### src/rtl/enemy_pkg.sv
// Shared types and ROM word layout for the enemy path reader.
// The layout of the ROM word is {end, x, y}, with y in the LSBs.
package enemy_pkg;

    localparam int XWIDTH_DEF = 10;
    localparam int YWIDTH_DEF = 10;

    localparam int Y_LSB   = 0;
    localparam int Y_MSB   = YWIDTH_DEF - 1;
    localparam int X_LSB   = YWIDTH_DEF;
    localparam int X_MSB   = X_LSB + XWIDTH_DEF - 1;
    localparam int END_BIT = XWIDTH_DEF + YWIDTH_DEF;

    typedef enum logic [2:0] {
        S_IDLE,
        S_FETCH,
        S_LATCH,
        S_WAIT,
        S_DONE
    } path_state_t;

    typedef enum logic {
        CAUSE_ESCAPE = 1'b0,
        CAUSE_KILL   = 1'b1
    } exit_cause_t;

endpackage

### src/rtl/enemy_path_reader_step_timer.sv
// Counts tick strobes for one waypoint; done fires on the last tick of the step.
module step_timer #(
    parameter int STEP_TICKS = 4
) (
    input  logic clk,
    input  logic rst,
    input  logic clear,
    input  logic tick,
    output logic done
);

    localparam logic [7:0] LAST_CNT = 8'(STEP_TICKS - 1);

    logic [7:0] cnt_reg;

    assign done = tick && (cnt_reg == LAST_CNT);

    always_ff @(posedge clk) begin
        if (rst || clear) begin
            cnt_reg <= '0;
        end else if (tick) begin
            cnt_reg <= done ? 8'd0 : cnt_reg + 8'd1;
        end
    end

endmodule

### src/rtl/enemy_path_reader.sv
// Walks one enemy's waypoint list in the path ROM and reports its position,
// pulsing flip when the path ends or the enemy is destroyed.
module enemy_path_reader
    import enemy_pkg::*;
#(
    parameter int ADRESSWIDTH = 10,
    parameter int XWIDTH      = XWIDTH_DEF,
    parameter int YWIDTH      = YWIDTH_DEF,
    parameter int STEP_TICKS  = 4
) (
    input  logic                     clk,
    input  logic                     rst,
    input  logic                     spawn,
    input  logic [ADRESSWIDTH-1:0]   adr_start,
    input  logic                     tick,
    input  logic                     destroyed,
    output logic [ADRESSWIDTH-1:0]   rom_adr,
    input  logic [XWIDTH+YWIDTH:0]   rom_data,
    output logic [XWIDTH-1:0]        xpos,
    output logic [YWIDTH-1:0]        ypos,
    output logic                     enemy_active,
    output logic                     escaped,
    output logic                     flip
);

    path_state_t              state_reg, state_next;
    exit_cause_t              cause_reg, cause_next;
    logic [ADRESSWIDTH-1:0]   ptr_reg, ptr_next;
    logic [XWIDTH-1:0]        xpos_reg, xpos_next;
    logic [YWIDTH-1:0]        ypos_reg, ypos_next;
    logic                     active_reg, active_next;
    logic                     escaped_reg, escaped_next;
    logic                     flip_reg, flip_next;
    logic                     timer_clear;
    logic                     timer_done;

    // The timer only sees ticks while parked on a waypoint.
    step_timer #(
        .STEP_TICKS(STEP_TICKS)
    ) u_step_timer (
        .clk   (clk),
        .rst   (rst),
        .clear (timer_clear),
        .tick  (tick && (state_reg == S_WAIT)),
        .done  (timer_done)
    );

    assign rom_adr      = ptr_reg;
    assign xpos         = xpos_reg;
    assign ypos         = ypos_reg;
    assign enemy_active = active_reg;
    assign escaped      = escaped_reg;
    assign flip         = flip_reg;

    always_comb begin
        state_next   = state_reg;
        cause_next   = cause_reg;
        ptr_next     = ptr_reg;
        xpos_next    = xpos_reg;
        ypos_next    = ypos_reg;
        active_next  = active_reg;
        escaped_next = 1'b0;
        flip_next    = 1'b0;
        timer_clear  = 1'b0;

        case (state_reg)
            S_IDLE: begin
                if (spawn) begin
                    ptr_next   = adr_start;
                    state_next = S_FETCH;
                end
            end
            S_FETCH: begin
                if (destroyed) begin
                    cause_next = CAUSE_KILL;
                    state_next = S_DONE;
                end else begin
                    state_next = S_LATCH;
                end
            end
            S_LATCH: begin
                // A kill takes precedence over an end word arriving this cycle.
                if (destroyed) begin
                    cause_next = CAUSE_KILL;
                    state_next = S_DONE;
                end else if (rom_data[END_BIT]) begin
                    cause_next = CAUSE_ESCAPE;
                    state_next = S_DONE;
                end else begin
                    xpos_next   = rom_data[X_MSB:X_LSB];
                    ypos_next   = rom_data[Y_MSB:Y_LSB];
                    active_next = 1'b1;
                    timer_clear = 1'b1;
                    ptr_next    = ptr_reg + ADRESSWIDTH'(1);
                    state_next  = S_WAIT;
                end
            end
            S_WAIT: begin
                if (destroyed) begin
                    cause_next = CAUSE_KILL;
                    state_next = S_DONE;
                end else if (timer_done) begin
                    state_next = S_FETCH;
                end
            end
            S_DONE: begin
                flip_next    = 1'b1;
                active_next  = 1'b0;
                escaped_next = (cause_reg == CAUSE_ESCAPE);
                state_next   = S_IDLE;
            end
            default: begin
                state_next = S_IDLE;
            end
        endcase
    end

    always_ff @(posedge clk) begin
        if (rst) begin
            state_reg   <= S_IDLE;
            cause_reg   <= CAUSE_ESCAPE;
            ptr_reg     <= '0;
            xpos_reg    <= '0;
            ypos_reg    <= '0;
            active_reg  <= 1'b0;
            escaped_reg <= 1'b0;
            flip_reg    <= 1'b0;
        end else begin
            state_reg   <= state_next;
            cause_reg   <= cause_next;
            ptr_reg     <= ptr_next;
            xpos_reg    <= xpos_next;
            ypos_reg    <= ypos_next;
            active_reg  <= active_next;
            escaped_reg <= escaped_next;
            flip_reg    <= flip_next;
        end
    end

endmodule

### config.mk
export PLATFORM = asap7
export DESIGN_NAME = enemy_path_reader
export DESIGN_NICKNAME = d
export VERILOG_FILES = /design/src/rtl/enemy_pkg.sv /design/src/rtl/enemy_path_reader_step_timer.sv /design/src/rtl/enemy_path_reader.sv
export SDC_FILE = /design/constraint.sdc
export NUM_CORES = 1
export LEC_CHECK = 0
export BUFFER_PORTS_ARGS = -buffer_cell BUFx2_ASAP7_75t_R
export CORE_AREA = 1 1 11.5 11.7
export CORNER = TC
export DETAILED_ROUTE_END_ITERATION = 7
export DIE_AREA = 0 0 12.5 12.7
export SLEW_MARGIN = 25
export SYNTH_ARGS = -nofsm -noshare
export SYNTH_HDL_FRONTEND = slang
export SYNTH_SLANG_ARGS = --single-unit
### constraint.sdc
# times in ps, capacitances in fF
create_clock -name clk -period 320 [get_ports clk]
set_clock_uncertainty 10 [all_clocks]
set_input_delay 32 -clock clk [delete_from_list [all_inputs] [get_ports clk]]
set_output_delay 32 -clock clk [all_outputs]
set_load 2 [all_outputs]
* Word level (Yosys, flattened, before mapping)
Index checks and enable logic that the tools add are counted.
** Storage, ports and cells
- Register bits :: 45
- Input bits :: 36
- Output and inout bits :: 33
- Word-level logic and storage cells :: 63
** Operators by class
- $add $sub $neg :: 2
- Eq/ne operators :: 11
- Muxes and demuxes :: 23
- Bitwise operators :: 4
- Reductions and logical operators :: 14
** Operators by type and width (number)
- 10-bit two-way mux :: 3
- 10-bit one-hot mux with 2 select lines :: 1
- 3-bit two-way mux :: 6
- 3-bit one-hot mux with 4 select lines :: 1
- 10-bit by 1-bit adder with 10-bit output (second input constant) :: 1
- 1-bit two-way mux :: 9
- 3-bit AND reduction :: 3
- 8-bit by 1-bit adder with 8-bit output (second input constant) :: 1
- 8-bit by 2-bit == test with 1-bit output (second input constant) :: 1
- 8-bit two-way mux :: 1
- 3-bit by 2-bit == test with 1-bit output (second input constant) :: 2
- 2-bit != test (second input constant) :: 3
- 2-bit nonzero test :: 3
- 1-bit inverter :: 4
- 1-bit one-hot mux with 2 select lines :: 2
- 4-bit AND reduction :: 1
- 2-bit OR reduction :: 2
- 3-bit by 1-bit == test with 1-bit output (second input constant) :: 1
- 3-bit == test (second input constant) :: 1
- 3-bit zero test :: 1
- 3-bit by 2-bit != test with 1-bit output (second input constant) :: 1
- 3-bit != test (second input constant) :: 1
- 1-bit logical AND :: 2
- 2-bit by 1-bit != test with 1-bit output (second input constant) :: 1
- other kinds (2) :: 2

* Depth between registers and ports, before layout
Gate-level depths: netlist of the first run.
- Word-level depth :: 6
- Gate-level depth with buffers :: 8
- Depth with buffers taken out :: 5

* Modules after synthesis
From an unflattened synthesis of the first run, not the netlist that was laid out.
** Second synthesis, totals
- Cell total of the unflattened synthesis :: 258
- Area total of the unflattened synthesis :: 32.061 um^2
** By module, submodules not included
- enemy_path_reader :: instances 1, cells each 219, area each 26.725 um^2, seq. area each 10.789 um^2
- step_timer :: instances 1, cells each 39, area each 5.336 um^2, seq. area each 2.333 um^2

* Worst setup path after synthesis of the first run
OpenSTA, ideal clock, no wires.
- Path kind :: reg2reg
- Start point :: register state_reg[2]
- End point :: register u_step_timer.cnt_reg[6]
- Library setup time :: 14.6 ps
- Data arrival time :: 268.6 ps
- Required time :: 295.4 ps
- Slack :: 26.7 ps
- Stages on the path, launching flop included :: 7
- Path buffers :: 1
- Period minus slack after synthesis :: 293.3 ps
- Cell sequence :: DFFHQNx1 INVx2 OR5x1 BUFx3 OR5x1 XOR2x2 AND2x4
** Between the ends
- Word-level cells in the longest chain between the ends :: 4
- Elaborated cells between the ends (all ways) :: 7
- Classes of those cells :: eq/ne (2); mux (2); reduce/logical (3)
** Ends and longest elaborated chain
- start: declaration :: RTL line enemy_path_reader.sv:26 : path_state_t state_reg, state_next;
- start signal: assignment :: RTL line enemy_path_reader.sv:129 : state_reg <= state_next;
- 3-bit by 2-bit == test with 1-bit output :: RTL line enemy_path_reader.sv:44 : .tick (tick && (state_reg == S_WAIT)),
- 1-bit logical AND :: RTL line enemy_path_reader.sv:44
- 1-bit logical AND :: RTL line enemy_path_reader_step_timer.sv:16 : assign done = tick && (cnt_reg == LAST_CNT);
- 8-bit two-way mux :: RTL line enemy_path_reader_step_timer.sv:22 : cnt_reg <= done ? 8'd0 : cnt_reg + 8'd1;
- end signal: assignment :: RTL line enemy_path_reader_step_timer.sv:22
- end: declaration :: RTL line enemy_path_reader_step_timer.sv:14 : logic [7:0] cnt_reg;
Parallel ways exist; a longest one is shown, timed or not.
A chain may end at the register's enable or synchronous reset.

* Final worst setup path of the first run
Ends and elaborated chain as after synthesis.

==> results of run 1 <==
==> cell families after synthesis <==
logic type | after synthesis | share of synthesized area (%)
buf+inv | 60 | 10.0
compound gates | 67 | 22.7
flops | 45 | 41.1
xor+xnor | 3 | 1.51
simple gates | 86 | 24.6
==> final timing paths <==
path	start	to	slack, ps	cells after the start
worst max-delay path	state_reg[2]	u_step_timer.cnt_reg[6]	22	5
worst min-delay path	adr_start[5]	rom_adr[5]	2	4
worst max register to register	state_reg[2]	u_step_timer.cnt_reg[6]	22	5
worst min register to register	cause_reg	escaped	44	1
==> cell type report <==
type / count / area [um^2] / share of cell area [%]
inverters: 45 / 1.98 / 4.79
clock inverters: 2 / 0.146 / 0.352
multi-input cells: 156 / 15.6 / 37.8
well taps: 78 / 2.27 / 5.50
flip-flops and latches: 45 / 13.1 / 31.7
repair buffers: 102 / 7.65 / 18.5
clock buffers: 6 / 0.569 / 1.37
==> synth_stat cells <==
library cell | number | area (um^2)
AND4x1 | 1 | 0.102
BUFx6f | 1 | 0.146
NAND2x2 | 1 | 0.146
OR5x1 | 3 | 0.350
OA21x2 | 8 | 0.816
AO221x1 | 1 | 0.146
AND3x2 | 1 | 0.102
OA211x2 | 26 | 3.03
OR3x1 | 14 | 1.22
AND2x4 | 1 | 0.146
OAI21x1 | 5 | 0.583
AOI21x1 | 11 | 1.28
OR4x1 | 8 | 0.816
BUFx3 | 4 | 0.350
AO21x1 | 16 | 1.40
INVx2 | 1 | 0.0583
AND3x1 | 8 | 0.700
BUFx2 | 10 | 0.729
OR2x2 | 4 | 0.350
AND2x2 | 6 | 0.525
NAND2x1 | 36 | 3.15
DFFHQNx1 | 45 | 13.1
NOR2x1 | 3 | 0.262
XOR2x2 | 3 | 0.481
INVx1 | 44 | 1.92
==> placed cells by master (no fill, tap or decap), types with 3 or more instances in the layout <==
cell type and n:
OR4x1 8, BUFx3 6, AND3x1 8, NAND2x1 36, AOI21x1 11, OAI21x1 5
OR5x1 3, OA211x2 26, DFFHQNx1 45, BUFx2 100, OR3x1 14, NOR2x1 3
XOR2x2 3, INVx1 44, OA21x2 8, OR2x2 4, AND2x2 6, AO21x1 16
==> per-layer routing <==
layer | global-route usage, % | part of all wire, % | vias to the layer above
M2 | 11.6 | 43 | 1250
M5 | 1.85 | 4.5 | 0
M4 | 2.18 | 11 | 34
M6 | 0 | 0 | 0
M7 | 0 | 0 | -
M1 | - | - | 1055
M3 | 8.18 | 41 | 122
==> metrics by stage <==
step | power [mW] | instances | hold WS (ps) | instance area (um^2) | util, %
after floorplan | 0.228 | 261 | 41.4 | 31.9 | -
after global placement | 0.244 | 399 | 44.7 | 38.7 | 35.2
after detailed placement | 0.244 | 399 | 44.4 | 38.7 | 35.2
after CTS | 0.332 | 434 | 0.244 | 41.4 | 37.7
after global routing | 0.339 | 434 | 0.928 | 41.4 | 37.7
final | 0.329 | 434 | 2.33 | 41.4 | 37.7
==> power by group <==
part | total [mW] | internal, mW | leakage [nW] | switching, mW
Sequential | 0.180 | 0.174 | 9.92 | 0.00581
Clock | 0.0871 | 0.0317 | 0.801 | 0.0554
Combinational | 0.0615 | 0.0311 | 28.1 | 0.0304
==> worst max-delay path: cells and delay by family (launching register included) <==
kind | cells | cell delay [ps]
XOR/XNOR | 1 | 41
flip-flops | 1 | 77
buffers and inverters | 1 | 19
AND/OR/NAND/NOR | 3 | 138
==> timing repair <==
action / in CTS / in global routing
setup endpoints to repair: 0 / 0
hold buffers: 27 / 0
resized for setup: 0 / 0
endpoints found under the hold margin: 28 / 0
==> summary.md, run 1 <==
| Metric | Value |
|---|---|
| Worst skew pair latency | between 50 and 60 ps |
| Final Worst Setup Slack | 21.8 ps |
| Max-slew violation count | 0 |
| Peak VDD IR | 2530 uV |
| Post-route ant nets | 0 |
| Worst relative slew slack | 64.4% |
| Core area | 110 um^2 |
| DR WL M4 | 69 um |
| Fin crit share | 93.2% |
| Clk sinks | 45 |
| Startpoint Class | register |
| Setup TNS | 0 ps |
| CP cell instances | INVx2 -> OR5x1 -> OR5x1 -> XOR2x2 -> AND2x4 |
| Die width | 12.5 um |
| CP dominant cell by count | OR5x1 |
| M3 WL | around 250 um |
| Synthesized cell area | 31.9 um^2 |
| Fraction of layout cells with a size suffix above 1 | between 40 and 50% |
| Slew @ Worst Pin | about 110 ps |
| Total GRT Usage | 4.80% |
| WP data required | 354 ps |
| CTS H-Tree Depth | 2 |
| Arrival time worst endpoint | ~330 ps |
| RSZ-0062 raised after global routing | no |
| Routed WL | 620 um |
| Post-DP HPWL | 456 um |
| Slowest cell delay on critical path | 77 ps |
| Vias in the first global route | 2353 |
| Post-CTS setup buffer count | 0 |
| Antenna cell count | 0 |
| 1st-pass router iterations | 2 |
| First DRT Iteration DRCs | 48 |
| DP Worst Slack | 26.1 ps |
| Fillers | 555 |
| Max Cap Viol | 0 |
| Die height | 12.7 um |
| Pwr/cell area | between 7000 and 8000 nW/um^2 |
| Syn Area/Cell | around 0.12 um^2 |
| Final Hold Viols | 0 |
| Total CTS buffers | 5 |
| Yosys warning count | 1 |
| WS Path Type | register to register |
| Starting Density | a little under 30% |
| Sequential-to-total area share from yosys stat | between 40% and 50% |
| Routed length on M2 | between 200 and 300 um |
| Clock Tree Buf Depth | 2 |
| Final weighted congestion in routability-driven placement | 0.504 |
| Slowest-stage cell, CP | DFFHQNx1 |
| Syn-to-layout area delta | 29.5% |
| Gate Count Post-Synth | 261 |
| Maximum net fanout on the critical path | 5 |
| Clock transition at path regs | ~42 ps |
| Vias per Instance | 5.67 |
| Die area | 159 um^2 |
| Leakage power | just under 40 nW |
| Largest net degree at the start of global routing | 45 |
| Max Clock Freq | between 3 and 4 GHz |
| FP Rows | 39 |
| First-pass GRT wire length | between 1 and 1.5 mm |
| DRC viols | 0 |
| FF+latch count, synth | 45 |
| DR WL/cell | approximately 1.4 um |
| Via Count | 2461 |
| I/O Buffers | between 60 and 70 |
| Min Tclk post-route | 298 ps |
| GRT overflow | 0 |
| Syn Nets | around 300 |
| Post-layout net count | 391 |
| Hold Path Class | input port to register |
| Root Buffer | BUFx2 |
| Endpoints failing setup | 0 |
| Run status | finished clean |
| CTS tree | done |
| IO Pins | 69 |
| Netlist cell types | 25 |
| Endpoint class of the critical path | register |
Note: power is estimated with default switching activity, not from simulation.
==> run 2, diff against run 1 <==
--- a/config.mk
+++ b/config.mk
@@ -8,6 +8,7 @@
 export BUFFER_PORTS_ARGS = -buffer_cell BUFx2_ASAP7_75t_R
 export CORE_AREA = 1 1 11.5 11.7
 export CORNER = TC
+export CTS_BUF_LIST = BUFx16f_ASAP7_75t_R
 export DETAILED_ROUTE_END_ITERATION = 7
 export DIE_AREA = 0 0 12.5 12.7
 export SLEW_MARGIN = 25
==> run 2 against run 1 <==
Net effect: first-iteration DRC count fell by 8.3%; global-route usage decreased by 0.17 points; register-to-register slack improved by 8 ps; critical path type unchanged; combinational power decreased by 9.1%; sequential power rose by 2%; setup slack improved by 8.1 ps; routed wire length is 1.8% lower.
==> summary.md, run 2 (synthesized netlist as in run 1, its figures left out) <==
| Metric | Value |
|---|---|
| Run status | finished clean (unchanged) |
| I/O Buffers | 68 (unchanged) |
| IO Pins | 69 (unchanged) |
| DR WL/cell | 1.50 um (was 1.43 um) |
| Total GRT Usage | 4.63% (was 4.80%) |
| Power Internal | 0.316 mW (was 0.237 mW) |
| First DRT Iteration DRCs | 44 (was 48) |
| Arrival time worst endpoint | 309 ps (was 333 ps) |
| WP data required | 339 ps (was 354 ps) |
| Post-layout net count | 364 (was 391) |
| Final Worst Setup Slack | 29.9 ps (was 21.8 ps) |
| Endpoint class of the critical path | register (unchanged) |
| Fillers | 549 (was 555) |
| Fin crit share | 90.7% (was 93.2%) |
| Most frequent cells in the layout | 68 x BUFx2, 45 x DFFHQNx1, 44 x INVx1, 36 x NAND2x1, 26 x OA211x2 (was 100 x BUFx2, 45 x DFFHQNx1, 44 x INVx1, 36 x NAND2x1, 26 x OA211x2) |
| Slew @ Worst Pin | 115 ps (was 114 ps) |
| Max Clock Freq | 3.45 GHz (was 3.35 GHz) |
| CTS tree | done (unchanged) |
| Max-slew violation count | 0 (unchanged) |
| GRT overflow | 0 (unchanged) |
| Worst skew pair latency | 40 ps (was 56 ps) |
| Via Count | 2367 (was 2461) |
| Vias in the first global route | 2234 (was 2353) |
| Vias per Instance | 5.82 (was 5.67) |
| Worst R2R Path Depth | 5 (unchanged) |
| Antenna cell count | 0 (unchanged) |
| # hold bufs at CTS | 0 (was 27) |
| NetSw | 0.102 mW (was 0.0916 mW) |
| Util after Layout | 36.9% (was 37.7%) |
| Worst relative slew slack | 64.2% (was 64.4%) |
| Final Hold Viols | 0 (unchanged) |
| Post-DP HPWL | 456 um (unchanged) |
| Hold depth | 2 (was 4) |
| Hold Path Class | input port to register (unchanged) |
| Syn-to-layout area delta | 26.7% (was 29.5%) |
| Clk sinks | 45 (unchanged) |
| Post-route ant nets | 0 (unchanged) |
| DRC viols | 0 (unchanged) |
| Flop-to-flop setup slack | 30 ps (was 22 ps) |
| FP Rows | 39 (unchanged) |
| Setup TNS | 0 ps (unchanged) |
| Clk pwr share | 42.7% (was 26.5%) |
| Leakage power | 38.9 nW (was 38.8 nW) |
| Die width | 12.5 um (unchanged) |
| First-pass GRT wire length | 981 um (was 1.02 mm) |
| Startpoint Class | register (unchanged) |
| Critical Path Sink | u_step_timer.cnt_reg[6] (unchanged) |
| 1st-pass router iterations | 2 (unchanged) |
| CTS H-Tree Depth | 2 (unchanged) |
| Worst reg2reg startpoint | state_reg[2] (unchanged) |
| Logic gate share of total power | 13.4% (was 18.7%) |
| Final weighted congestion in routability-driven placement | 0.504 (unchanged) |
| Post-cts resize count | 0 (unchanged) |
| Die height | 12.7 um (unchanged) |
| Clock Tree Buf Depth | 2 (unchanged) |
| Switch share | 24.4% (was 27.9%) |
| Starting Density | 29.1% (unchanged) |
| Routed WL | 609 um (was 620 um) |
| FF-to-FF End | u_step_timer.cnt_reg[6] (unchanged) |
| WS Path Type | register to register (unchanged) |
| Total CTS buffers | 5 (unchanged) |
| Post-DP Area | 38.7 um^2 (unchanged) |
| Min Tclk post-route | 290 ps (was 298 ps) |
| Commonest non-fill, non-tap cell in the layout | BUFx2 (unchanged) |
| RSZ-0062 raised after global routing | no (unchanged) |
| Post-CTS setup buffer count | 0 (unchanged) |
| Fraction of layout cells with a size suffix above 1 | 40.7% (was 45.2%) |
| Max Cap Viol | 0 (unchanged) |
| Die area | 159 um^2 (unchanged) |
| Core area | 110 um^2 (unchanged) |
| Pwr/cell area | 10300 nW/um^2 (was 7940 nW/um^2) |
| Endpoints failing setup | 0 (unchanged) |
| Maximum net fanout on the critical path | 5 (unchanged) |
| DP Worst Slack | 26.1 ps (unchanged) |
| Peak VDD IR | 3670 uV (was 2530 uV) |
| Fin area | 40.5 um^2 (was 41.4 um^2) |
| Setup crit start | state_reg[2] (unchanged) |
| Clock transition at path regs | 12 ps (was 42 ps) |
| Root Buffer | BUFx16f (was BUFx2) |
| Largest net degree at the start of global routing | 45 (unchanged) |
| Sequential power share | 43.9% (was 54.8%) |
## run 2: worst min-delay path by stage
stage / from / end / slack [ps]
after CTS: rst / rom_adr[3] / 13
after detailed placement: cause_reg / escaped / 44
after floorplan: rom_data[10] / xpos[0] / 41
after global routing: rom_data[12] / xpos[2] / 13
after global placement: cause_reg / escaped / 45
final: rom_data[1] / ypos[1] / 14
## run 2: area by class of cell
type | instances | area (um^2) | area share (%)
clock inverter | 3 | 0.204 | 0.504
multi-input combinational | 156 | 15.6 | 38.6
clock buffer | 5 | 1.60 | 3.96
sequential | 45 | 13.1 | 32.4
tap | 78 | 2.27 | 5.62
inverter | 45 | 1.98 | 4.90
timing repair buffer | 75 | 5.69 | 14.0
## run 2: per-layer routing
layer	GRT usage (%)	up-vias	routed length [um]
M5	1.62	0	25
M7	0	-	0
M6	0	0	0
M4	2.13	31	69
M3	7.83	116	252
M2	11.4	1219	262
M1	-	1001	-
## run 2: power by group through the flow
stage	Sequential, mW	Clock, mW	Combinational [mW]
after global placement	0.188	0	0.0558
after detailed placement	0.188	0	0.0560
after floorplan	0.186	0	0.0411
final	0.184	0.178	0.0559
after global routing	0.184	0.186	0.0591
after CTS	0.184	0.181	0.0562
## run 2: metrics by stage
stage          hold slack [ps]  power, mW  std cells
2_1_floorplan             41.4      0.228        261
3_3_place_gp              44.7      0.244        399
3_5_place_dp              44.4      0.244        399
4_1_cts                   13.1      0.421        407
5_1_grt                   13.3      0.429        407
6_report                  14.4      0.418        407
## run 2: worst max-delay path: stages (launching register included)
cell and delay, ps:
DFFHQNx1 69, INVx2 19, OR5x1 57, OR5x1 63, XOR2x2 42, AND2x4 18
==> run 3, diff against run 2 <==
--- a/config.mk
+++ b/config.mk
@@ -11,6 +11,7 @@
 export CTS_BUF_LIST = BUFx16f_ASAP7_75t_R
 export DETAILED_ROUTE_END_ITERATION = 7
 export DIE_AREA = 0 0 12.5 12.7
+export PLACE_DENSITY = 0.56
 export SLEW_MARGIN = 25
 export SYNTH_ARGS = -nofsm -noshare
 export SYNTH_HDL_FRONTEND = slang
==> run 3 against run 2 <==
Net effect: worst hold slack got worse by 2.8 ps; cell area increased by 0.36%; highest routed layer unchanged; flip-flop and latch count unchanged.
==> summary.md, run 3 (synthesized netlist as in run 1, its figures left out) <==
| Metric | Value |
|---|---|
| Run status | finished clean (unchanged) |
| Starting Density | 29.1% (unchanged) |
| Total CTS buffers | 5 (unchanged) |
| Syn-to-layout area delta | 27.2% (was 26.7%) |
| CP cell instances | NAND2x2 -> OR2x2 -> OR3x1 -> BUFx6f -> NAND2x1 -> OA211x2 (was INVx2 -> OR5x1 -> OR5x1 -> XOR2x2 -> AND2x4) |
| Final Hold Viols | 0 (unchanged) |
| Crit-path leading delay family | simple AND/OR/NAND/NOR gates (unchanged) |
| Pwr/cell area | 10900 nW/um^2 (was 10300 nW/um^2) |
| Worst path bufs/invs | 1 (unchanged) |
| Core area | 110 um^2 (unchanged) |
| # hold bufs at CTS | 0 (unchanged) |
| M3 WL | 255 um (was 252 um) |
| Post-route ant nets | 0 (unchanged) |
| Most frequent cells in the layout | 68 x BUFx2, 45 x DFFHQNx1, 44 x INVx1, 36 x NAND2x1, 26 x OA211x2 (unchanged) |
| Routed length on M2 | 276 um (was 262 um) |
| Total GRT Usage | 4.93% (was 4.63%) |
| DRC viols | 0 (unchanged) |
| Vias per Instance | 5.84 (was 5.82) |
| Max Clock Freq | 3.33 GHz (was 3.45 GHz) |
| Die area | 159 um^2 (unchanged) |
| Clock Tree Buf Depth | 2 (unchanged) |
| Die width | 12.5 um (unchanged) |
| Maximum net fanout on the critical path | 41 (was 5) |
| Clk sinks | 45 (unchanged) |
| Max-slew violation count | 0 (unchanged) |
| Slowest-stage cell, CP | DFFHQNx1 (unchanged) |
| Antenna cell count | 0 (unchanged) |
| DR WL M4 | 65 um (was 69 um) |
| Vias in the first global route | 2279 (was 2234) |
| Arrival time worst endpoint | 319 ps (was 309 ps) |
| Post-layout net count | 363 (was 364) |
| Worst relative slew slack | 64.4% (was 64.2%) |
| 1st-pass router iterations | 3 (was 2) |
| Via Count | 2372 (was 2367) |
| Post-CTS setup buffer count | 0 (unchanged) |
| Slew @ Worst Pin | 114 ps (was 115 ps) |
| Clock transition at path regs | 12 ps (about the same) |
| WP data required | 338 ps (was 339 ps) |
| RSZ-0062 raised after global routing | no (unchanged) |
| IO Pins | 69 (unchanged) |
| Post-DP Area | 38.5 um^2 (was 38.7 um^2) |
| CTS tree | done (unchanged) |
| Startpoint Class | register (unchanged) |
| Fin area | 40.6 um^2 (was 40.5 um^2) |
| Min Tclk post-route | 301 ps (was 290 ps) |
| Hold Path Class | input port to register (unchanged) |
| FP Rows | 39 (unchanged) |
| Root Buffer | BUFx16f (unchanged) |
| I/O Buffers | 68 (unchanged) |
| Post-DP HPWL | 475 um (was 456 um) |
| Fin crit share | 94.0% (was 90.7%) |
| Post-cts resize count | 0 (unchanged) |
| Endpoints failing setup | 0 (unchanged) |
| Fraction of layout cells with a size suffix above 1 | 40.5% (was 40.7%) |
| Worst skew pair latency | 41 ps (was 40 ps) |
| CTS H-Tree Depth | 2 (unchanged) |
| First DRT Iteration DRCs | 42 (was 44) |
| Commonest non-fill, non-tap cell in the layout | BUFx2 (unchanged) |
| Largest net degree at the start of global routing | 42 (was 45) |
| Peak VDD IR | 4330 uV (was 3670 uV) |
| DR WL/cell | 1.56 um (was 1.50 um) |
| Routed WL | 633 um (was 609 um) |
| Leakage power | 39.0 nW (was 38.9 nW) |
| Setup TNS | 0 ps (unchanged) |
| First-pass GRT wire length | 1.02 mm (was 981 um) |
| WS Path Type | register to register (unchanged) |
| Slowest cell delay on critical path | 78 ps (was 69 ps) |
| Max Cap Viol | 0 (unchanged) |
| Final weighted congestion in routability-driven placement | 0.499 (was 0.504) |
| GRT overflow | 0 (unchanged) |
| Endpoint class of the critical path | register (unchanged) |
| Die height | 12.7 um (unchanged) |
==> run 3: cell count changes in the layout (fill, tap and decap cells not counted) <==
cell and change:
INVx2 -1, BUFx6f +1, BUFx10 -1, BUFx16f +1, BUFx3 -1, INVx3 -1
INVx5 +1
==> run 3: per-layer routing <==
layer / part of all wire, % / global-route usage [%] / vias up
M4: 10 / 2.21 / 36
M5: 5.5 / 2.58 / 0
M1: - / - / 999
M2: 44 / 11.6 / 1219
M3: 40 / 8.18 / 118
M6: 0 / 0 / 0
M7: 0 / 0 / -
==> run 3: worst paths after layout <==
kind | start | end | slack [ps] | cells past startpoint
worst max-delay path | state_reg[0] | xpos[5] | 19 | 6
worst min register to register | cause_reg | escaped | 45 | 1
worst min-delay path | rst | rom_adr[3] | 12 | 2
worst max register to register | state_reg[0] | xpos[5] | 19 | 6
==> run 3: power by group <==
part / leakage, nW / switching [mW] / internal (mW)
logic: 25.8 / 0.0289 / 0.0266
clock network: 3.27 / 0.0711 / 0.132
registers: 9.92 / 0.00581 / 0.178
total: 39.0 / 0.106 / 0.337
==> run 3: through the flow <==
step	hold WS (ps)	utilization (%)	setup WS, ps	total power [mW]	cells
final	11.6	37.0	19.3	0.443	406
after global routing	12.0	37.0	10.6	0.454	406
after CTS	12.0	37.0	23.9	0.446	406
after detailed placement	46.5	35.1	21.9	0.244	398
after global placement	44.4	35.1	26.0	0.243	398
after floorplan	41.4	-	26.7	0.228	261
==> run 3: cell type report <==
cell class / instances / area (um^2)
multi-input combinational: 156 / 15.6
clock inverter: 2 / 0.175
tap: 78 / 2.27
timing repair buffer: 74 / 5.54
clock buffer: 6 / 1.92
inverter: 45 / 1.98
sequential: 45 / 13.1
fill: 556 / 69.1
